===== src/rtl/vga_pkg.sv =====
// rtl/vga_pkg.sv - 720p timing constants, scan-out modes and colour helpers
package vga_pkg;
    localparam int H_VISIBLE = 1280;
    localparam int H_TOTAL   = 1650;
    localparam int V_VISIBLE = 720;
    localparam int V_TOTAL   = 750;
    localparam int FB_W      = 320;
    localparam int BAR_W     = 160;

    typedef enum logic [1:0] {
        MODE_FB      = 2'd0,
        MODE_BARS    = 2'd1,
        MODE_CHECKER = 2'd2,
        MODE_SOLID   = 2'd3
    } scan_mode_t;

    function automatic logic [23:0] bar_colour(input logic [2:0] bar);
        case (bar)
            3'd0:    return 24'hFFFFFF;
            3'd1:    return 24'hFFFF00;
            3'd2:    return 24'h00FFFF;
            3'd3:    return 24'h00FF00;
            3'd4:    return 24'hFF00FF;
            3'd5:    return 24'hFF0000;
            3'd6:    return 24'h0000FF;
            default: return 24'h000000;
        endcase
    endfunction

    // Threshold compares instead of a divide by BAR_W; blanking positions clamp to the last bar.
    function automatic logic [2:0] bar_index(input logic [10:0] h);
        logic [2:0] idx;
        idx = 3'd0;
        for (int i = 1; i < 8; i++) begin
            if (h >= 11'(i * BAR_W)) idx = 3'(i);
        end
        return idx;
    endfunction

    function automatic logic [23:0] expand_rgb332(input logic [7:0] i);
        return {i[7:5], i[7:5], i[7:6], i[4:2], i[4:2], i[4:3], {4{i[1:0]}}};
    endfunction
endpackage


===== src/rtl/vga_delay_line.sv =====
// rtl/vga_delay_line.sv - resettable fixed-depth shift register for pipeline alignment
module vga_delay_line #(
    parameter int WIDTH = 1,
    parameter int DEPTH = 1
) (
    input  logic             clk,
    input  logic             reset,
    input  logic [WIDTH-1:0] d,
    output logic [WIDTH-1:0] q
);
    logic [WIDTH-1:0] stages [DEPTH];

    always_ff @(posedge clk) begin
        if (reset) begin
            for (int i = 0; i < DEPTH; i++) stages[i] <= '0;
        end else begin
            stages[0] <= d;
            for (int i = 1; i < DEPTH; i++) stages[i] <= stages[i-1];
        end
    end

    assign q = stages[DEPTH-1];
endmodule


===== src/rtl/vga_scanout_pipe.sv =====
// rtl/vga_scanout_pipe.sv - 720p pixel stage: framebuffer fetch, test patterns, aligned RGB/sync output
module vga_scanout_pipe
    import vga_pkg::*;
#(
    parameter int FB_LAT = 1
) (
    input  logic        pixel_clk,
    input  logic        reset,
    input  logic [10:0] h_counter,
    input  logic [9:0]  v_counter,
    input  logic        display_enable,
    input  logic        h_sync_in,
    input  logic        v_sync_in,
    input  logic [1:0]  mode,
    input  logic [23:0] solid_rgb,
    output logic [15:0] fb_addr,
    output logic        fb_rd_en,
    input  logic [7:0]  fb_rdata,
    output logic [23:0] rgb_out,
    output logic        de_out,
    output logic        h_sync_out,
    output logic        v_sync_out,
    output logic        frame_start
);
    localparam int A_W = 28;

    if (FB_LAT < 1 || FB_LAT > 4) begin : g_bad_fb_lat
        $fatal(1, "vga_scanout_pipe: FB_LAT=%0d outside 1..4", FB_LAT);
    end

    logic        frame_origin;
    logic        line_end;
    logic [9:0]  v_next;
    logic [7:0]  next_row;
    logic [15:0] line_base;
    scan_mode_t  mode_q;
    scan_mode_t  mode_eff;
    logic [23:0] solid_q;
    logic [23:0] solid_eff;
    logic [23:0] pattern;
    logic        de_a;
    scan_mode_t  mode_a;
    logic        fs_a;
    logic [23:0] pat_a;
    logic [A_W-1:0] a_bus;
    logic [A_W-1:0] a_late;
    logic        de_l;
    logic [1:0]  mode_l;
    logic        fs_l;
    logic [23:0] pat_l;
    logic [1:0]  sync_late;

    assign frame_origin = (h_counter == 11'd0) && (v_counter == 10'd0);
    assign line_end     = (h_counter == 11'(H_TOTAL - 1));
    assign v_next       = (v_counter == 10'(V_TOTAL - 1)) ? 10'd0 : v_counter + 10'd1;
    assign next_row     = v_next[9:2];

    // The first pixel of a frame already uses the mode sampled on that same cycle.
    assign mode_eff  = frame_origin ? scan_mode_t'(mode) : mode_q;
    assign solid_eff = frame_origin ? solid_rgb : solid_q;

    always_comb begin
        pattern = 24'h000000;
        case (mode_eff)
            MODE_BARS:    pattern = bar_colour(bar_index(h_counter));
            MODE_CHECKER: pattern = (h_counter[5] ^ v_counter[5]) ? 24'hFFFFFF : 24'h000000;
            MODE_SOLID:   pattern = solid_eff;
            default:      pattern = 24'h000000;
        endcase
    end

    always_ff @(posedge pixel_clk) begin
        if (reset) begin
            line_base <= '0;
            mode_q    <= MODE_FB;
            solid_q   <= '0;
            fb_rd_en  <= 1'b0;
            fb_addr   <= '0;
            de_a      <= 1'b0;
            mode_a    <= MODE_FB;
            fs_a      <= 1'b0;
            pat_a     <= '0;
        end else begin
            // row * 320 as row*256 + row*64
            if (line_end) line_base <= ({8'd0, next_row} << 8) + ({8'd0, next_row} << 6);
            if (frame_origin) begin
                mode_q  <= scan_mode_t'(mode);
                solid_q <= solid_rgb;
            end
            fb_rd_en <= display_enable && (mode_eff == MODE_FB);
            fb_addr  <= line_base + {7'd0, h_counter[10:2]};
            de_a     <= display_enable;
            mode_a   <= mode_eff;
            fs_a     <= frame_origin;
            pat_a    <= pattern;
        end
    end

    assign a_bus = {de_a, mode_a, fs_a, pat_a};

    vga_delay_line #(.WIDTH(A_W), .DEPTH(FB_LAT)) u_stage_delay (
        .clk   (pixel_clk),
        .reset (reset),
        .d     (a_bus),
        .q     (a_late)
    );

    assign {de_l, mode_l, fs_l, pat_l} = a_late;

    // Syncs arrive one cycle late already, so they need one stage fewer than the data path.
    vga_delay_line #(.WIDTH(2), .DEPTH(FB_LAT + 1)) u_sync_delay (
        .clk   (pixel_clk),
        .reset (reset),
        .d     ({h_sync_in, v_sync_in}),
        .q     (sync_late)
    );

    assign h_sync_out = sync_late[1];
    assign v_sync_out = sync_late[0];

    always_ff @(posedge pixel_clk) begin
        if (reset) begin
            rgb_out     <= '0;
            de_out      <= 1'b0;
            frame_start <= 1'b0;
        end else begin
            de_out      <= de_l;
            frame_start <= fs_l;
            if (!de_l)                  rgb_out <= '0;
            else if (mode_l == MODE_FB) rgb_out <= expand_rgb332(fb_rdata);
            else                        rgb_out <= pat_l;
        end
    end
endmodule


===== config.mk =====
export PLATFORM = ihp-sg13g2
export DESIGN_NAME = vga_scanout_pipe
export DESIGN_NICKNAME = d
export VERILOG_FILES = /design/src/rtl/vga_pkg.sv /design/src/rtl/vga_delay_line.sv /design/src/rtl/vga_scanout_pipe.sv
export SDC_FILE = /design/constraint.sdc
export NUM_CORES = 1
export LEC_CHECK = 0
export BUFFER_PORTS_ARGS = -buffer_cell sg13g2_buf_2
export CORE_MARGIN = 25
export CORE_UTILIZATION = 50
export CTS_CLUSTER_SIZE = 8
export DETAILED_ROUTE_END_ITERATION = 10
export PLACE_DENSITY = 0.72
export SLEW_MARGIN = 20
export SYNTH_ARGS = -nofsm -noshare
export SYNTH_HDL_FRONTEND = slang
export SYNTH_SLANG_ARGS = --single-unit

===== constraint.sdc =====
create_clock -name pixel_clk -period 1.6 [get_ports pixel_clk]
set_input_delay 0.16 -clock pixel_clk [delete_from_list [all_inputs] [get_ports pixel_clk]]
set_output_delay 0.16 -clock pixel_clk [all_outputs]
set_load 0.05 [all_outputs]

===== ihp-sg13g2_excerpts/config.mk =====
# Some lines of ihp-sg13g2/config.mk
# The design's config.mk overrides what is set with ?=.
export DONT_USE_CELLS += \
sg13g2_lgcp_1 \
sg13g2_sighold \
sg13g2_slgcp_1 \
sg13g2_dfrbp_2
export MIN_ROUTING_LAYER    ?= Metal2
export MAX_ROUTING_LAYER    ?= Metal5

===== ihp-sg13g2_excerpts/tech.lef =====
# Some lines of ihp-sg13g2/lef/sg13g2_tech.lef
LAYER Metal1
  TYPE ROUTING ;
  DIRECTION HORIZONTAL ;
  PITCH 0.42 ;
  WIDTH 0.16 ;
END Metal1
LAYER Metal2
  TYPE ROUTING ;
  DIRECTION VERTICAL ;
  PITCH 0.48 ;
  WIDTH 0.20 ;
END Metal2
LAYER Metal3
  TYPE ROUTING ;
  DIRECTION HORIZONTAL ;
  PITCH 0.42 ;
  WIDTH 0.20 ;
END Metal3
LAYER Metal4
  TYPE ROUTING ;
  DIRECTION VERTICAL ;
  PITCH 0.48 ;
  WIDTH 0.20 ;
END Metal4
LAYER Metal5
  TYPE ROUTING ;
  DIRECTION HORIZONTAL ;
  PITCH 0.42 ;
  WIDTH 0.20 ;
END Metal5
# Some lines of ihp-sg13g2/lef/sg13g2_stdcell.lef
SITE CoreSite
  CLASS CORE ;
  SIZE 0.48 BY 3.78 ;
END CoreSite

===== ihp-sg13g2_excerpts/setRC.tcl =====
# Some lines of ihp-sg13g2/setRC.tcl
# Resistance in kohm and capacitance in pF, per um of wire. Final timing uses extracted values instead.
set_layer_rc -layer Metal2 -resistance 2.53519E-03 -capacitance 1.69121E-04
set_layer_rc -layer Metal3 -resistance 1.54329E-03 -capacitance 1.82832E-04
set_layer_rc -layer Metal4 -resistance 6.31424E-04 -capacitance 1.66454E-04
set_layer_rc -layer Metal5 -resistance 6.84051E-04 -capacitance 8.57431E-05
set_wire_rc -signal -resistance 2.07259E-03 -capacitance 1.73072E-04
set_wire_rc -clock -resistance 2.48603E-03 -capacitance 1.44812E-04

===== ihp-sg13g2_excerpts/cells.lib =====
/* Excerpt of the cell library that the flow read, with its values unchanged. Cells: for some kinds
   of gate, the type with the most instances after synthesis of the first run. It also covers part
   of the worst setup path after layout of the first run. Some of that path's arcs have their delay
   table, with only the index points near the path's slews and loads. Where several tables fit an
   arc's edges, the slowest sets its delay; tables that set no delay on this path are left out.
   Other cells, attributes and tables are omitted. */
/* ihp-sg13g2/lib/sg13g2_stdcell_typ_1p20V_25C.lib */
library (sg13g2_stdcell_typ_1p20V_25C) {
  delay_model : table_lookup;
  capacitive_load_unit (1,pf);
  leakage_power_unit : "1pW";
  time_unit : "1ns";
  voltage_unit : "1V";
  input_threshold_pct_fall : 50;
  input_threshold_pct_rise : 50;
  nom_temperature : 25;
  nom_voltage : 1.2;
  output_threshold_pct_fall : 50;
  output_threshold_pct_rise : 50;
  slew_lower_threshold_pct_fall : 20;
  slew_lower_threshold_pct_rise : 20;
  slew_upper_threshold_pct_fall : 80;
  slew_upper_threshold_pct_rise : 80;
  operating_conditions (sg13g2_stdcell_typ_1p20V_25C) {
    process : 1;
    temperature : 25;
    voltage : 1.2;
  }
  lu_table_template (TIMING_DELAY_7x7ds1) {
    variable_1 : input_net_transition;
    variable_2 : total_output_net_capacitance;
  }
  cell (sg13g2_a21oi_1) {
    area : 9.072;
    cell_leakage_power : 114.477;
    pin (Y) {
      direction : "output";
      function : "!((A1*A2)+B1)";
    }
    pin (A1) {
      direction : "input";
      capacitance : 0.00301392;
    }
    pin (A2) {
      direction : "input";
      capacitance : 0.00304949;
    }
    pin (B1) {
      direction : "input";
      capacitance : 0.00287829;
    }
  }
  cell (sg13g2_and2_1) {
    area : 9.072;
    cell_leakage_power : 137.61;
    pin (X) {
      direction : "output";
      function : "(A*B)";
    }
    pin (A) {
      direction : "input";
      capacitance : 0.00254256;
    }
    pin (B) {
      direction : "input";
      capacitance : 0.00253612;
    }
  }
  cell (sg13g2_dfrbpq_1) {
    area : 48.9888;
    cell_leakage_power : 510.516;
    pin (Q) {
      direction : "output";
      function : "IQ";
    }
    pin (CLK) {
      direction : "input";
      capacitance : 0.00276968;
    }
    pin (D) {
      direction : "input";
      capacitance : 0.00141962;
    }
    pin (RESET_B) {
      direction : "input";
      capacitance : 0.00508666;
    }
    ff (IQ,IQN) {
      clear : "RESET_B'";
      clocked_on : "CLK";
      next_state : "D";
    }
  }
  cell (sg13g2_dlygate4sd3_1) {
    area : 16.3296;
    pin (X) {
      direction : "output";
      function : "A";
      timing () {
        related_pin : "A";
        timing_sense : positive_unate;
        timing_type : combinational;
        cell_fall (TIMING_DELAY_7x7ds1) {
          index_1 ("0.0186, 0.0966");
          index_2 ("0.001, 0.0234");
          values ( \
            "0.35893, 0.437052", \
            "0.402075, 0.480173" \
          );
        }
      }
    }
    pin (A) {
      direction : "input";
      capacitance : 0.00150175;
    }
  }
  cell (sg13g2_mux2_2) {
    area : 19.9584;
    pin (X) {
      direction : "output";
      function : "(!S*A0)+(S*A1)";
      timing () {
        related_pin : "S";
        timing_sense : negative_unate;
        timing_type : combinational;
        when : "(A0 * !A1)";
        cell_fall (TIMING_DELAY_7x7ds1) {
          index_1 ("0.0966, 0.174");
          index_2 ("0.001, 0.0468, 0.078");
          values ( \
            "0.193317, 0.272163, 0.310003", \
            "0.214624, 0.293276, 0.331283" \
          );
        }
      }
    }
    pin (A0) {
      direction : "input";
      capacitance : 0.00277208;
    }
    pin (A1) {
      direction : "input";
      capacitance : 0.00287527;
    }
    pin (S) {
      direction : "input";
      capacitance : 0.00504218;
    }
  }
  cell (sg13g2_nand2_1) {
    area : 7.2576;
    cell_leakage_power : 81.2456;
    pin (Y) {
      direction : "output";
      function : "!(A*B)";
    }
    pin (A) {
      direction : "input";
      capacitance : 0.00288593;
    }
    pin (B) {
      direction : "input";
      capacitance : 0.00297812;
    }
  }
  cell (sg13g2_nand2b_2) {
    area : 14.5152;
    pin (Y) {
      direction : "output";
      function : "!(!A_N*B)";
      timing () {
        related_pin : "B";
        timing_sense : negative_unate;
        timing_type : combinational;
        cell_fall (TIMING_DELAY_7x7ds1) {
          index_1 ("0.0966, 0.174");
          index_2 ("0.001, 0.0468");
          values ( \
            "0.0485484, 0.170376", \
            "0.0602434, 0.206255" \
          );
        }
      }
    }
    pin (A_N) {
      direction : "input";
      capacitance : 0.00219968;
    }
    pin (B) {
      direction : "input";
      capacitance : 0.00561566;
    }
  }
  cell (sg13g2_nor2_2) {
    area : 10.8864;
    pin (Y) {
      direction : "output";
      function : "!(A+B)";
      timing () {
        related_pin : "B";
        timing_sense : negative_unate;
        timing_type : combinational;
        cell_rise (TIMING_DELAY_7x7ds1) {
          index_1 ("0.0186, 0.0966");
          index_2 ("0.001, 0.0234");
          values ( \
            "0.0310609, 0.0993172", \
            "0.0515849, 0.133242" \
          );
        }
      }
    }
    pin (A) {
      direction : "input";
      capacitance : 0.00580332;
    }
    pin (B) {
      direction : "input";
      capacitance : 0.00560432;
    }
  }
  cell (sg13g2_nor2b_1) {
    area : 9.072;
    cell_leakage_power : 130.258;
    pin (Y) {
      direction : "output";
      function : "!(A+!B_N)";
    }
    pin (A) {
      direction : "input";
      capacitance : 0.00292348;
    }
    pin (B_N) {
      direction : "input";
      capacitance : 0.00226593;
    }
  }
}

# After elaboration in Yosys (flattened, before gate mapping)
# Memory sizes are Yosys's and may differ from the RTL's.
# Index checks and enable logic that the tools add are counted.
classes:
  addsub: 3
  n_mul: 0
  div: 0
  order_cmp: 7
  eq_ne: 11
  shift: 0
  mux: 22
  bitwise_logic: 4
  reduce_logical: 9
ops:
  columns: ["op", "count"]
  rows:
  - ["one-hot mux 24 bit (7 select lines)", 1]
  - ["two-way mux 24 bit", 3]
  - ["one-hot mux 24 bit (3 select lines)", 1]
  - [">= comparator 11 x 10 -> 1 bit, second input constant", 3]
  - ["two-way mux 28 bit", 1]
  - ["OR reduction 28 bit", 1]
  - [">= comparator 11 x 9 -> 1 bit, second input constant", 2]
  - ["two-way mux 3 bit", 7]
  - ["adder 16 x 14 -> 16 bit", 1]
  - ["adder 16 x 9 -> 16 bit", 1]
  - ["== test 11 bit, second input constant", 1]
  - [">= comparator 11 bit, second input constant", 1]
  - [">= comparator 11 x 8 -> 1 bit, second input constant", 1]
  - ["logical NOT 11 bit", 1]
  - ["adder 10 x 1 -> 10 bit, second input constant", 1]
  - ["== test 10 bit, second input constant", 1]
  - ["logical NOT 10 bit", 1]
  - ["two-way mux 10 bit", 1]
  - ["== test 3 bit, second input constant", 3]
  - ["== test 3 x 2 -> 1 bit, second input constant", 2]
  - ["two-way mux 2 bit", 3]
  - ["two-way mux 1 bit", 5]
  - ["== test 2 bit, second input constant", 2]
  - ["logical NOT 2 bit", 2]
  - ["8 further kinds", 10]
totals:
  reg_bits: 111
  latchBits: 0
  mem_bits_rw: 32
  rom_bits: 0
  out_inout_bits: 45
  elab_cells: 69
  mem_count: 2
mem_list:
  columns: ["name", "words", "width", "rd", "rd_ports_with_merged_regs", "write_ports", "line", "rtl"]
  rows:
  - ["u_stage_delay.stages", 1, 28, 1, 0, 1, "vga_delay_line.sv:11", "logic [WIDTH-1:0] stages [DEPTH];"]
  - ["u_sync_delay.stages", 2, 2, 2, 0, 2, "vga_delay_line.sv:11", null]

# Logic depth before layout (Yosys ltp)
# Gate-level depths: netlist of the first run.
depth:
  word_depth: 12
  mapped_depth: 11
  mapped_depth_nobuf: 8

# Modules after synthesis
# Synthesis of the first run repeated with hierarchy kept, for this count alone.
unflattened:
  cells_unflattened: 596
  hier_area_um2: 11321.7
by_module_without_submodules:
  columns: ["module", "instances", "cells_per_inst", "area_per_inst_um2"]
  rows:
  - ["vga_scanout_pipe", 1, 525, 9226.0]
  - ["vga_delay_line (u_stage_delay)", 1, 60, 1841.6]
  - ["vga_delay_line (u_sync_delay)", 1, 11, 254.0]

# Least setup slack after synthesis of the first run
# No wires, ideal clock.
synth_path:
  kind: "input -> register"
  from: "input port v_counter[8]"
  to: "register pat_a[10]"
  arrival_ns: 1.337
  required_ns: 1.472
  setup_slack_ns: 0.135
  cell_stages: 10
  path_cell_list: "buf_8 -> nor4_1 -> nand4_1 -> nor2_2 -> buf_8 -> mux2_2 -> o21ai_1 -> buf_1 -> buf_1 -> a21oi_1"
synth_via:
  elab_chain_cells: 5
  word_cells_on_any_way: 8
synth_lines:
  columns: ["item", "line", "rtl"]
  rows:
  - ["start, declared", "vga_scanout_pipe.sv:10", "input logic [9:0] v_counter,"]
  - ["logical NOT 10 bit (*)", "vga_scanout_pipe.sv:53", "assign frame_origin = (h_counter == 11'd0) && (v_counter == 10'd0);"]
  - ["logical AND 1 bit (*)", "vga_scanout_pipe.sv:53", null]
  - ["two-way mux 2 bit", null, null]
  - ["== test 2 bit / == test 2 x 1 -> 1 bit (equally long branches)", "vga_scanout_pipe.sv:64", "case (mode_eff)"]
  - ["one-hot mux 24 bit (3 select lines) (*)", "vga_scanout_pipe.sv:64", null]
  - ["end signal, assigned", "vga_scanout_pipe.sv:95", "pat_a <= pattern;"]
  - ["end, declared", "vga_scanout_pipe.sv:44", "logic [23:0] pat_a;"]
# Mark *: on every way between the ends. The rest lies on a longest branch, timed or not.
# A chain may end at the register's enable or synchronous reset.

# Final worst setup path of the first run
layout_path:
  from: "input port h_counter[7]"
  to: "register pat_a[6]"
layout_via:
  elab_chain_cells: 12
  word_cells_on_any_way: 31
layout_lines:
  columns: ["item", "line", "rtl"]
  rows:
  - ["start, declared", "vga_scanout_pipe.sv:9", "input logic [10:0] h_counter,"]
  - [">= comparator 11 x 8 -> 1 bit", "vga_pkg.sv:35", "if (h >= 11'(i * BAR_W)) idx = 3'(i);"]
  - ["two-way mux 1 bit", "vga_pkg.sv:35", null]
  - ["two-way mux 3 bit (6 in series)", "vga_pkg.sv:35", null]
  - ["two-way mux 3 bit", "vga_scanout_pipe.sv:64", null]
  - ["== test 3 bit, or another cell as far along", "vga_pkg.sv:18", "case (bar)"]
  - ["one-hot mux 24 bit (7 select lines)", "vga_pkg.sv:18", null]
  - ["one-hot mux 24 bit (3 select lines) (*)", "vga_scanout_pipe.sv:64", null]
# Mark *: on every way between the ends. The rest lies on a longest branch, timed or not. The select of a mux whose other input is x is not followed.

# Use of the excerpt's cells after synthesis of the first run
synth_cells_by_type:
  columns: ["cell", "count", "area_um2"]
  rows:
  - ["dfrbpq_1", 137, 6711.5]
  - ["nand2_1", 88, 638.7]
  - ["a21oi_1", 64, 580.6]
  - ["nor2b_1", 42, 381.0]
  - ["and2_1", 32, 290.3]
  - ["mux2_2", 2, 39.9]
  - ["nand2b_2", 2, 29.0]
  - ["nor2_2", 1, 10.9]
  - ["other types (34)", 261, 3057.0]
  - ["all cells", 629, 11738.9]

# Slew, load and delay along the final worst setup path of the first run
# Extracted parasitics: loads include the wires, and delays are computed at the effective capacitance, not at the whole load.
layout_path_start:
  kind: "input -> register"
  input_arrival_ns: 0.1600
layout_arcs:
  columns: ["cell", "pins", "edge_in_out", "wire_delay_in_ns", "input_transition_ns", "load_pF", "cell_delay_ns", "t_out_ns"]
  rows:
  - ["dlygate4sd3_1", "A to X", "fall to fall", 0.0001, 0.0002, 0.0074, 0.3711, 0.5312]
  - ["buf_2", "A to X", "fall to fall", 0.0001, 0.0491, 0.0268, 0.1099, 0.6412]
  - ["nor4_2", "B to Y", "fall to rise", 0.0003, 0.0532, 0.0075, 0.1566, 0.7980]
  - ["nand2b_2", "B to Y", "rise to fall", 0.0000, 0.1230, 0.0128, 0.0860, 0.8841]
  - ["nor2_2", "B to Y", "fall to rise", 0.0002, 0.0649, 0.0226, 0.1165, 1.0009]
  - ["mux2_2", "S to X", "rise to fall", 0.0003, 0.1126, 0.0237, 0.2366, 1.2378]
  - ["buf_1", "A to X", "fall to fall", 0.0004, 0.0670, 0.0095, 0.0943, 1.3325]
  - ["nor3_2", "A to Y", "fall to rise", 0.0002, 0.0392, 0.0202, 0.1623, 1.4950]
  - ["a21oi_2", "B1 to Y", "rise to fall", 0.0001, 0.1615, 0.0421, 0.1373, 1.6324]
  - ["a21oi_1", "A1 to Y", "fall to rise", 0.0016, 0.1422, 0.0035, 0.0974, 1.7313]
layout_capture:
  arrival_ns: 1.7313
  required_ns: 1.8356
  setup_slack_ns: 0.1043

==> qor_table.md, run 1 <==
| Result | This run | Unit |
|---|---|---|
| Post-detailed-route count of antenna-violating nets | 0 | - |
| Area of combinational cells with multiple inputs | 0.004304 | sq mm |
| Final worst-path cycle share | 93.48 | % |
| Number of global-route vias before repair | 5286 | - |
| Least-Margin Pin Slew | 0.3680 | ns |
| Synth Register Bits | 137 | - |
| Final global-route overflow total | 0 | - |
| Count of buffers inserted at the top-level ports | 104 | - |
| Startpoint of the most critical register-to-register path | line_base[6] | - |
| Storage cell area | 0.006711 | sq mm |
| Post-route design area | 0.01557 | sq mm |
| Cell area after placement | 0.01376 | sq mm |
| Master cell of the clock root buffer | sg13g2_buf_8 | - |
| Hold Crit Class | in2reg | - |
| Type of origin of the critical path | input port | - |
| Hold Path Cell Cnt | 3 | - |
| Final max-slew violation count | 0 | - |
| Max-fanout violation count | 1 | - |
| Layout overhead on the synthesized area | 32.66 | % |
| Y dimension of the die | 203.2 | um |
| Proportion of layout cells with a drive suffix above 1 | 19.35 | % |
| Core area | 0.02308 | sq mm |
| Post-Route WL | 22.01 | mm |
| Final hold violation count | 0 | - |
| Violations in the final reports | max-fanout violations | - |
| Ports placed on the boundary | 105 | - |
| Run status | complete, but fails checks | - |
| Critical Path AT | 1.73 | ns |
| Pin count of the biggest net entering global routing | 17 | - |
| Clock latency reported for the late side of the worst-skew pair | 0.37 | ns |
| Number of CTS-inserted buffers | 49 | - |
| Initial core utilization | 50.86 | % |
| Remaining DRCs | 0 | - |
| Via density | 5.285 | - |
| Max-capacitance violation count | 0 | - |
| CTS tree | built | - |
| Max VDD drop | 0.009286 | V |
| Yosys cell types | 42 | - |
| Critical path capture point | pat_a[6] | - |
| First drt pass iteration count | 5 | - |
| Number of clock sinks | 137 | - |
| Via Count | 5216 | - |
| Final Wtd Congestion | 0.5842 | - |
| GRT Resource Usage Total | 7.180 | % |
| Main flop type after synthesis | sg13g2_dfrbpq_1 | - |
| Antenna violations before repair | 0 | - |
| Cell Rows | 40 | - |
| Number of warning messages in the yosys log | 1 | - |
| Maximum fanout along the worst path | 8 | - |
| Routed wire length per instance | 22.30 | um |
| Static power due to leakage | 583.6 | nW |
| Post-Syn Instances | 629 | - |
| Total of endpoints with negative setup slack in the final report | 0 | - |
| Tapcell Cnt | 0 | - |
| Die span in x | 203.2 | um |
| First-pass GRT wire length | 34.86 | mm |
| CTS max path bufs | 3 | - |
| Number of nets in the finished design | 1040 | - |
| Launch point of the critical path | h_counter[7] | - |
| Type of the worst setup path | in2reg | - |
| Fillers | 1056 | - |
| Peak clock frequency supported by timing | 0.6686 | GHz |
| Area of the die | 0.04130 | sq mm |
| Cell area after synthesis | 0.01174 | sq mm |
| Count of routing violations after the opening detailed-route iteration | 387 | - |
| Critical path required time | 1.84 | ns |
| Tot Pwr | 9.292 | mW |
| DP HPWL | 16.76 | mm |
| Worst setup skew after layout | 0.01028 | ns |
| Worst setup EP type | flip-flop | - |
| Register-to-register setup slack | 0.25 | ns |
| Time the worst path needs with I/O delays and setup | 1.496 | ns |
| Capture instance of the worst register-to-register path | fb_addr[15] | - |
| H-tree depth | 5 | - |
| Average cell area after synthesis | 18.66 | sq um |
| Register area share after synthesis | 57.17 | % |
| FF-to-FF path depth | 8 | - |
| Max_slew headroom | 85.32 | % |
| Ant diodes | 0 | - |
| Clock transition at the registers of the reported paths | 0.02 | ns |
| Power density normalized to cell area | 596.7 | mW/mm^2 |
==> registers in the layout (all words and copies together) (netlist names) <==
register              count
u_stage_delay.stages     28
rgb_out                  24
line_base                10
fs_a                      1
fb_addr                  16
de_a                      1
de_out                    1
solid_q                  24
pat_a                    24
frame_start               1
fb_rd_en                  1
mode_a                    2
u_sync_delay.stages       4
==> worst min path at each step <==
stage | slack [ns] | end | from
after floorplan | 0.25 | frame_start | u_stage_delay.stages[0][24]
after global placement | 0.25 | frame_start | u_stage_delay.stages[0][24]
after detailed placement | 0.25 | u_stage_delay.stages[0][16] | pat_a[16]
after CTS | 0.004 | rgb_out[15] | fb_rdata[4]
after global routing | 0.009 | rgb_out[2] | fb_rdata[0]
final | 0.04 | rgb_out[2] | fb_rdata[0]
==> cell type report <==
type                       instances  share of cell area, %
sequential                       137                  43.10
multi-input combinational        428                  27.64
timing repair buffer             211                  12.29
clock buffer                      49                  9.659
tie                              137                  6.385
inverter                          16                 0.6175
clock inverter                     9                 0.3146
==> power by group <==
part	internal [mW]	switching (mW)
Clock	2.97	1.22
Sequential	4.67	0.00461
Combinational	0.162	0.255
==> stage by stage <==
step,cells,hold WS (ns),worst slack [ns],TNS (ns),utilization [%]
after detailed placement,912,0.2489,-0.07524,-0.8504,59.61
after floorplan,765,0.2464,0.1351,0,-
after global routing,987,0.009435,-0.007397,-0.01883,67.48
after CTS,983,0.003502,0.04156,0,67.26
after global placement,912,0.2489,-0.02896,-0.1698,59.61
final,987,0.04013,0.1043,0,67.48
==> layer usage <==
metal   share of wire [%]  GRT usage [%]  vias up  wire, um
Metal5               0.10              0        -        23
Metal4                3.2        0.01058        6       714
Metal3                 37          9.537      148      8068
Metal2                 60          20.39     2281     13210
Metal1                  -              -     2781         -
==> cells in the mapped netlist, types with 4 or more instances <==
cell type        instances  area share (%)
sg13g2_nor4_1            6            0.56
sg13g2_nor2b_1          42             3.2
sg13g2_a21oi_1          64             4.9
sg13g2_nand2b_1          8            0.62
sg13g2_a21o_1            7            0.76
sg13g2_nor2_1           32             2.0
sg13g2_buf_1            23             1.4
sg13g2_nor3_1           11            0.85
sg13g2_nand2_1          88             5.4
sg13g2_buf_4             4            0.49
sg13g2_nand3_1          10            0.77
sg13g2_inv_1            11            0.51
sg13g2_buf_8            13             2.6
sg13g2_inv_2             5            0.31
sg13g2_nand4_1           9            0.83
sg13g2_buf_2             6            0.46
sg13g2_xor2_1            4            0.49
sg13g2_xnor2_1          21             2.6
sg13g2_nor3_2            4            0.56
sg13g2_and2_1           32             2.5
sg13g2_mux2_1           25             3.9
sg13g2_dfrbpq_1        137              57
sg13g2_o21ai_1          23             1.8
sg13g2_a221oi_1          7            0.87
sg13g2_a22oi_1           7            0.65
==> critical path, cell delays in order <==
cell	delay [ns]
sg13g2_dlygate4sd3_1	0.37
sg13g2_buf_2	0.11
sg13g2_nor4_2	0.16
sg13g2_nand2b_2	0.09
sg13g2_nor2_2	0.12
sg13g2_mux2_2	0.24
sg13g2_buf_1	0.09
sg13g2_nor3_2	0.16
sg13g2_a21oi_2	0.14
sg13g2_a21oi_1	0.10
==> cells by family (layout without fill, tap and decap cells) <==
group           Yosys count  in the layout  share of synthesized area, %
simple gates            265            265                         19.91
flops                   137            137                         57.17
compound gates          111            111                         9.364
buf+inv                  63            285                         6.198
mux                      27             27                         4.204
xor+xnor                 25             25                         3.091
other cells               1            137                       0.06183
==> layout by cell type, fill, tap and decap left out, types with 4 or more instances in the layout <==
cell type and count:
sg13g2_dfrbpq_1 137, sg13g2_tiehi 137, sg13g2_buf_2 114, sg13g2_nand2_1 88
sg13g2_buf_1 80, sg13g2_a21oi_1 64, sg13g2_nor2b_1 42, sg13g2_buf_8 36
sg13g2_nor2_1 32, sg13g2_and2_1 32, sg13g2_mux2_1 25, sg13g2_o21ai_1 23
sg13g2_xnor2_1 21, sg13g2_inv_1 20, sg13g2_buf_16 16, sg13g2_dlygate4sd3_1 14
sg13g2_nor3_1 11, sg13g2_nand3_1 10, sg13g2_nand4_1 9, sg13g2_nand2b_1 8
sg13g2_a221oi_1 7, sg13g2_a22oi_1 7, sg13g2_a21o_1 7, sg13g2_inv_2 5
sg13g2_nor4_1 5, sg13g2_nor3_2 4, sg13g2_xor2_1 4
==> timing repair <==
| action | CTS | global route |
|---|---|---|
| gates resized for setup | 0 | 2 |
| endpoints found under the hold margin | 21 | 1 |
| endpoints found under the setup margin | 0 | 24 |
| setup buffers | 0 | 3 |
| hold buffers | 13 | 1 |
No activity file was read; power rests on OpenSTA's default activity.
==> run 2: changes to the inputs <==
--- a/config.mk
+++ b/config.mk
@@ -9,6 +9,6 @@
 export CORE_MARGIN = 25
-export CORE_UTILIZATION = 50
+export CORE_UTILIZATION = 45
 export CTS_CLUSTER_SIZE = 8
 export DETAILED_ROUTE_END_ITERATION = 10
-export PLACE_DENSITY = 0.72
+export PLACE_DENSITY = 0.66
 export SLEW_MARGIN = 20
==> constraint.sdc (replaced) <==
create_clock -name pixel_clk -period 1.6 [get_ports pixel_clk]
set_input_delay 0.08 -clock pixel_clk [delete_from_list [all_inputs] [get_ports pixel_clk]]
set_output_delay 0.08 -clock pixel_clk [all_outputs]
set_load 0.05 [all_outputs]
==> qor_table.md, run 2 (same netlist as run 1, synthesis figures left out) <==
| Result | This run | Unit | vs previous |
|---|---|---|---|
| Routed wire length per instance | 21.75 | um | -2.5% |
| Tot Pwr | 9.302 | mW | +0.11% |
| Power density normalized to cell area | 581.8 | mW/mm^2 | -2.5% |
| End-of-flow core utilization | 62.62 | % | -4.9 points |
| Layout overhead on the synthesized area | 36.18 | % |  |
| Count of placed standard cells in the final layout, fillers left out | 1005 | - | +1.8% |
| Master cell of the clock root buffer | sg13g2_buf_8 | - |  |
| Total of endpoints with negative setup slack in the final report | 0 | - | unchanged |
| Critical path required time | 1.83 | ns | about the same |
| Type of the worst setup path | in2reg | - |  |
| Commonest cells after routing, fill and taps aside | sg13g2_dfrbpq_1, sg13g2_tiehi, sg13g2_buf_2, sg13g2_nand2_1, sg13g2_buf_1 | - |  |
| Number of CTS-inserted buffers | 49 | - | unchanged |
| Worst setup EP type | flip-flop | - |  |
| H-tree depth | 5 | - | unchanged |
| Pin count of the biggest net entering global routing | 17 | - | unchanged |
| Crit-path leading delay family | buffers and inverters | - |  |
| Worst path cell trace | dlygate4sd3_1, buf_2, nor4_2, nand4_1, buf_2, nor2_2, mux2_2, nor2b_2, nor2b_2, a21oi_2, buf_8, a21oi_1 | - |  |
| Type of origin of the critical path | input port | - |  |
| Post-detailed-route count of antenna-violating nets | 0 | - | unchanged |
| First-pass GRT wire length | 34.20 | mm | -1.9% |
| Cell with the largest stage delay on the worst path | sg13g2_dlygate4sd3_1 | - |  |
| Ant diodes | 0 | - | unchanged |
| Max_slew headroom | 86.68 | % | +1.4 points |
| Ports placed on the boundary | 105 | - | unchanged |
| Critical Path AT | 1.74 | ns | about the same |
| Register with the most flip-flops | u_stage_delay.stages | - |  |
| Core area | 0.02553 | sq mm | +11% |
| Clock transition at the registers of the reported paths | 0.02 | ns | about the same |
| Count of routing violations after the opening detailed-route iteration | 242 | - | -37% |
| Final max-slew violation count | 0 | - | unchanged |
| Count of buffers inserted at the top-level ports | 104 | - | unchanged |
| Final global-route overflow total | 0 | - | unchanged |
| Remaining DRCs | 0 | - | unchanged |
| Buffer and inverter count on the worst path | 4 | - | +1 |
| Y dimension of the die | 211.5 | um | +4.1% |
| Final worst-path cycle share | 94.30 | % | +0.81 points |
| Max-capacitance violation count | 0 | - | unchanged |
| DP HPWL | 16.72 | mm | -0.23% |
| Number of nets in the finished design | 1058 | - | +1.7% |
| Die span in x | 211.5 | um | +4.1% |
| Initial core utilization | 45.98 | % | -4.9 points |
| Hold Crit Class | in2reg | - |  |
| Max-fanout violation count | 1 | - | unchanged |
| Violations in the final reports | max-fanout violations | - |  |
| Antenna violations before repair | 0 | - | unchanged |
| Least-Margin Pin Slew | 0.3340 | ns | -0.03407 ns |
| Number of clock sinks | 137 | - | unchanged |
| Worst setup skew after layout | 0.005144 | ns | -0.005137 ns |
| Maximum fanout along the worst path | 8 | - | unchanged |
| Cell Rows | 42 | - | +5.0% |
| Wire length on Metal3 | 8.367 | mm | +3.7% |
| Final hold violation count | 0 | - | unchanged |
| Final Wtd Congestion | 0.5338 | - | -8.6% |
| Area of the die | 0.04474 | sq mm | +8.3% |
| First drt pass iteration count | 4 | - | -1 |
| Peak clock frequency supported by timing | 0.6628 | GHz | -0.86% |
| Proportion of layout cells with a drive suffix above 1 | 20.40 | % | +1.0 points |
| Wire length on Metal2 | 13.04 | mm | -1.2% |
| Via density | 5.171 | - | -2.1% |
| Metal4 wire len | 443 | um | -38% |
| Run status | complete, but fails checks | - |  |
| Via Count | 5197 | - | -0.36% |
| Static power due to leakage | 708.8 | nW | +21% |
| GRT Resource Usage Total | 6.597 | % | -0.58 points |
| CTS tree | built | - |  |
| Flip-flop count of the largest register, all copies and words added | 28 | - | unchanged |
| Time the worst path needs with I/O delays and setup | 1.509 | ns | +0.01303 ns |
| Tapcell Cnt | 0 | - | unchanged |
| Largest stage delay on the critical path | 0.36 | ns | about the same |
| Number of global-route vias before repair | 5323 | - | +0.70% |
| Setup total negative slack | 0 | ns | unchanged |
| Post-Route WL | 21.85 | mm | -0.71% |
| Placed Cells | 916 | - | +0.44% |
| CTS max path bufs | 3 | - | unchanged |
| Max VDD drop | 0.006539 | V | -30% |
| Clock latency reported for the late side of the worst-skew pair | 0.37 | ns | about the same |
==> run 2: cell types whose count changed in the layout (fill, tap and decap cells not counted), sizes merged <==
| cell | change |
|---|---|
| buf | +3 |
| dlygate4sd2 | +1 |
| dlygate4sd3 | +14 |
==> run 2: final cells by class <==
class,instances,area [sq um]
Tie cell,137,994.3
Multi-Input combinational cell,428,4355
Inverter,16,96.16
Clock inverter,9,48.99
Fill cell,1269,9542
Clock buffer,49,1504
Timing Repair Buffer,229,2277
Sequential cell,137,6711
==> run 2: final timing paths <==
kind,from,endpoint,slack (ns),cells past startpoint
max,h_counter[4],pat_a[8],0.09,12
min,solid_rgb[6],solid_q[6],0.02,3
max reg2reg,line_base[6],fb_addr[15],0.23,8
min reg2reg,pat_a[3],u_stage_delay.stages[0][3],0.25,1
==> run 2: worst reg2reg max path: stages (launching register included) <==
cell and delay [ns]:
sg13g2_dfrbpq_1 0.23, sg13g2_a21o_1 0.13, sg13g2_a21oi_1 0.09, sg13g2_o21ai_1 0.15
sg13g2_and2_1 0.14, sg13g2_and4_1 0.22, sg13g2_nand3_1 0.11, sg13g2_xor2_1 0.11
sg13g2_nor2_1 0.06
==> run 2: per-layer routing <==
layer   share of wire [%]  track usage, %  up-vias
Metal1                  -               -     2828
Metal2                 60           18.25     2295
Metal3                 38           9.106       74
Metal4                2.0         0.05864        0
Metal5                  0               0        -
==> run 2: what timing repair did <==
item | CTS | global route
hold buffers | 27 | 2
setup endpoints to repair | 0 | 24
gates resized for setup | 0 | 15
setup buffers | 0 | 3
hold endpoints to repair | 45 | 2
==> run 2: stage by stage <==
step                      area, sq um  worst slack (ns)  hold WS, ns
after CTS                       15830           0.05983     0.002910
after global routing            15990          -0.03404    0.0007832
after floorplan                 12730            0.2151       0.1701
after detailed placement        13840          -0.04608       0.2365
final                           15990           0.09127      0.01531
after global placement          13840          -0.02061       0.2355
==> run 2: power breakdown <==
group          internal [mW]  switching, mW  total, mW
clock network           2.97           1.21       4.19
registers               4.67        0.00409       4.68
logic                  0.178          0.258      0.436
total                   7.83           1.47       9.30
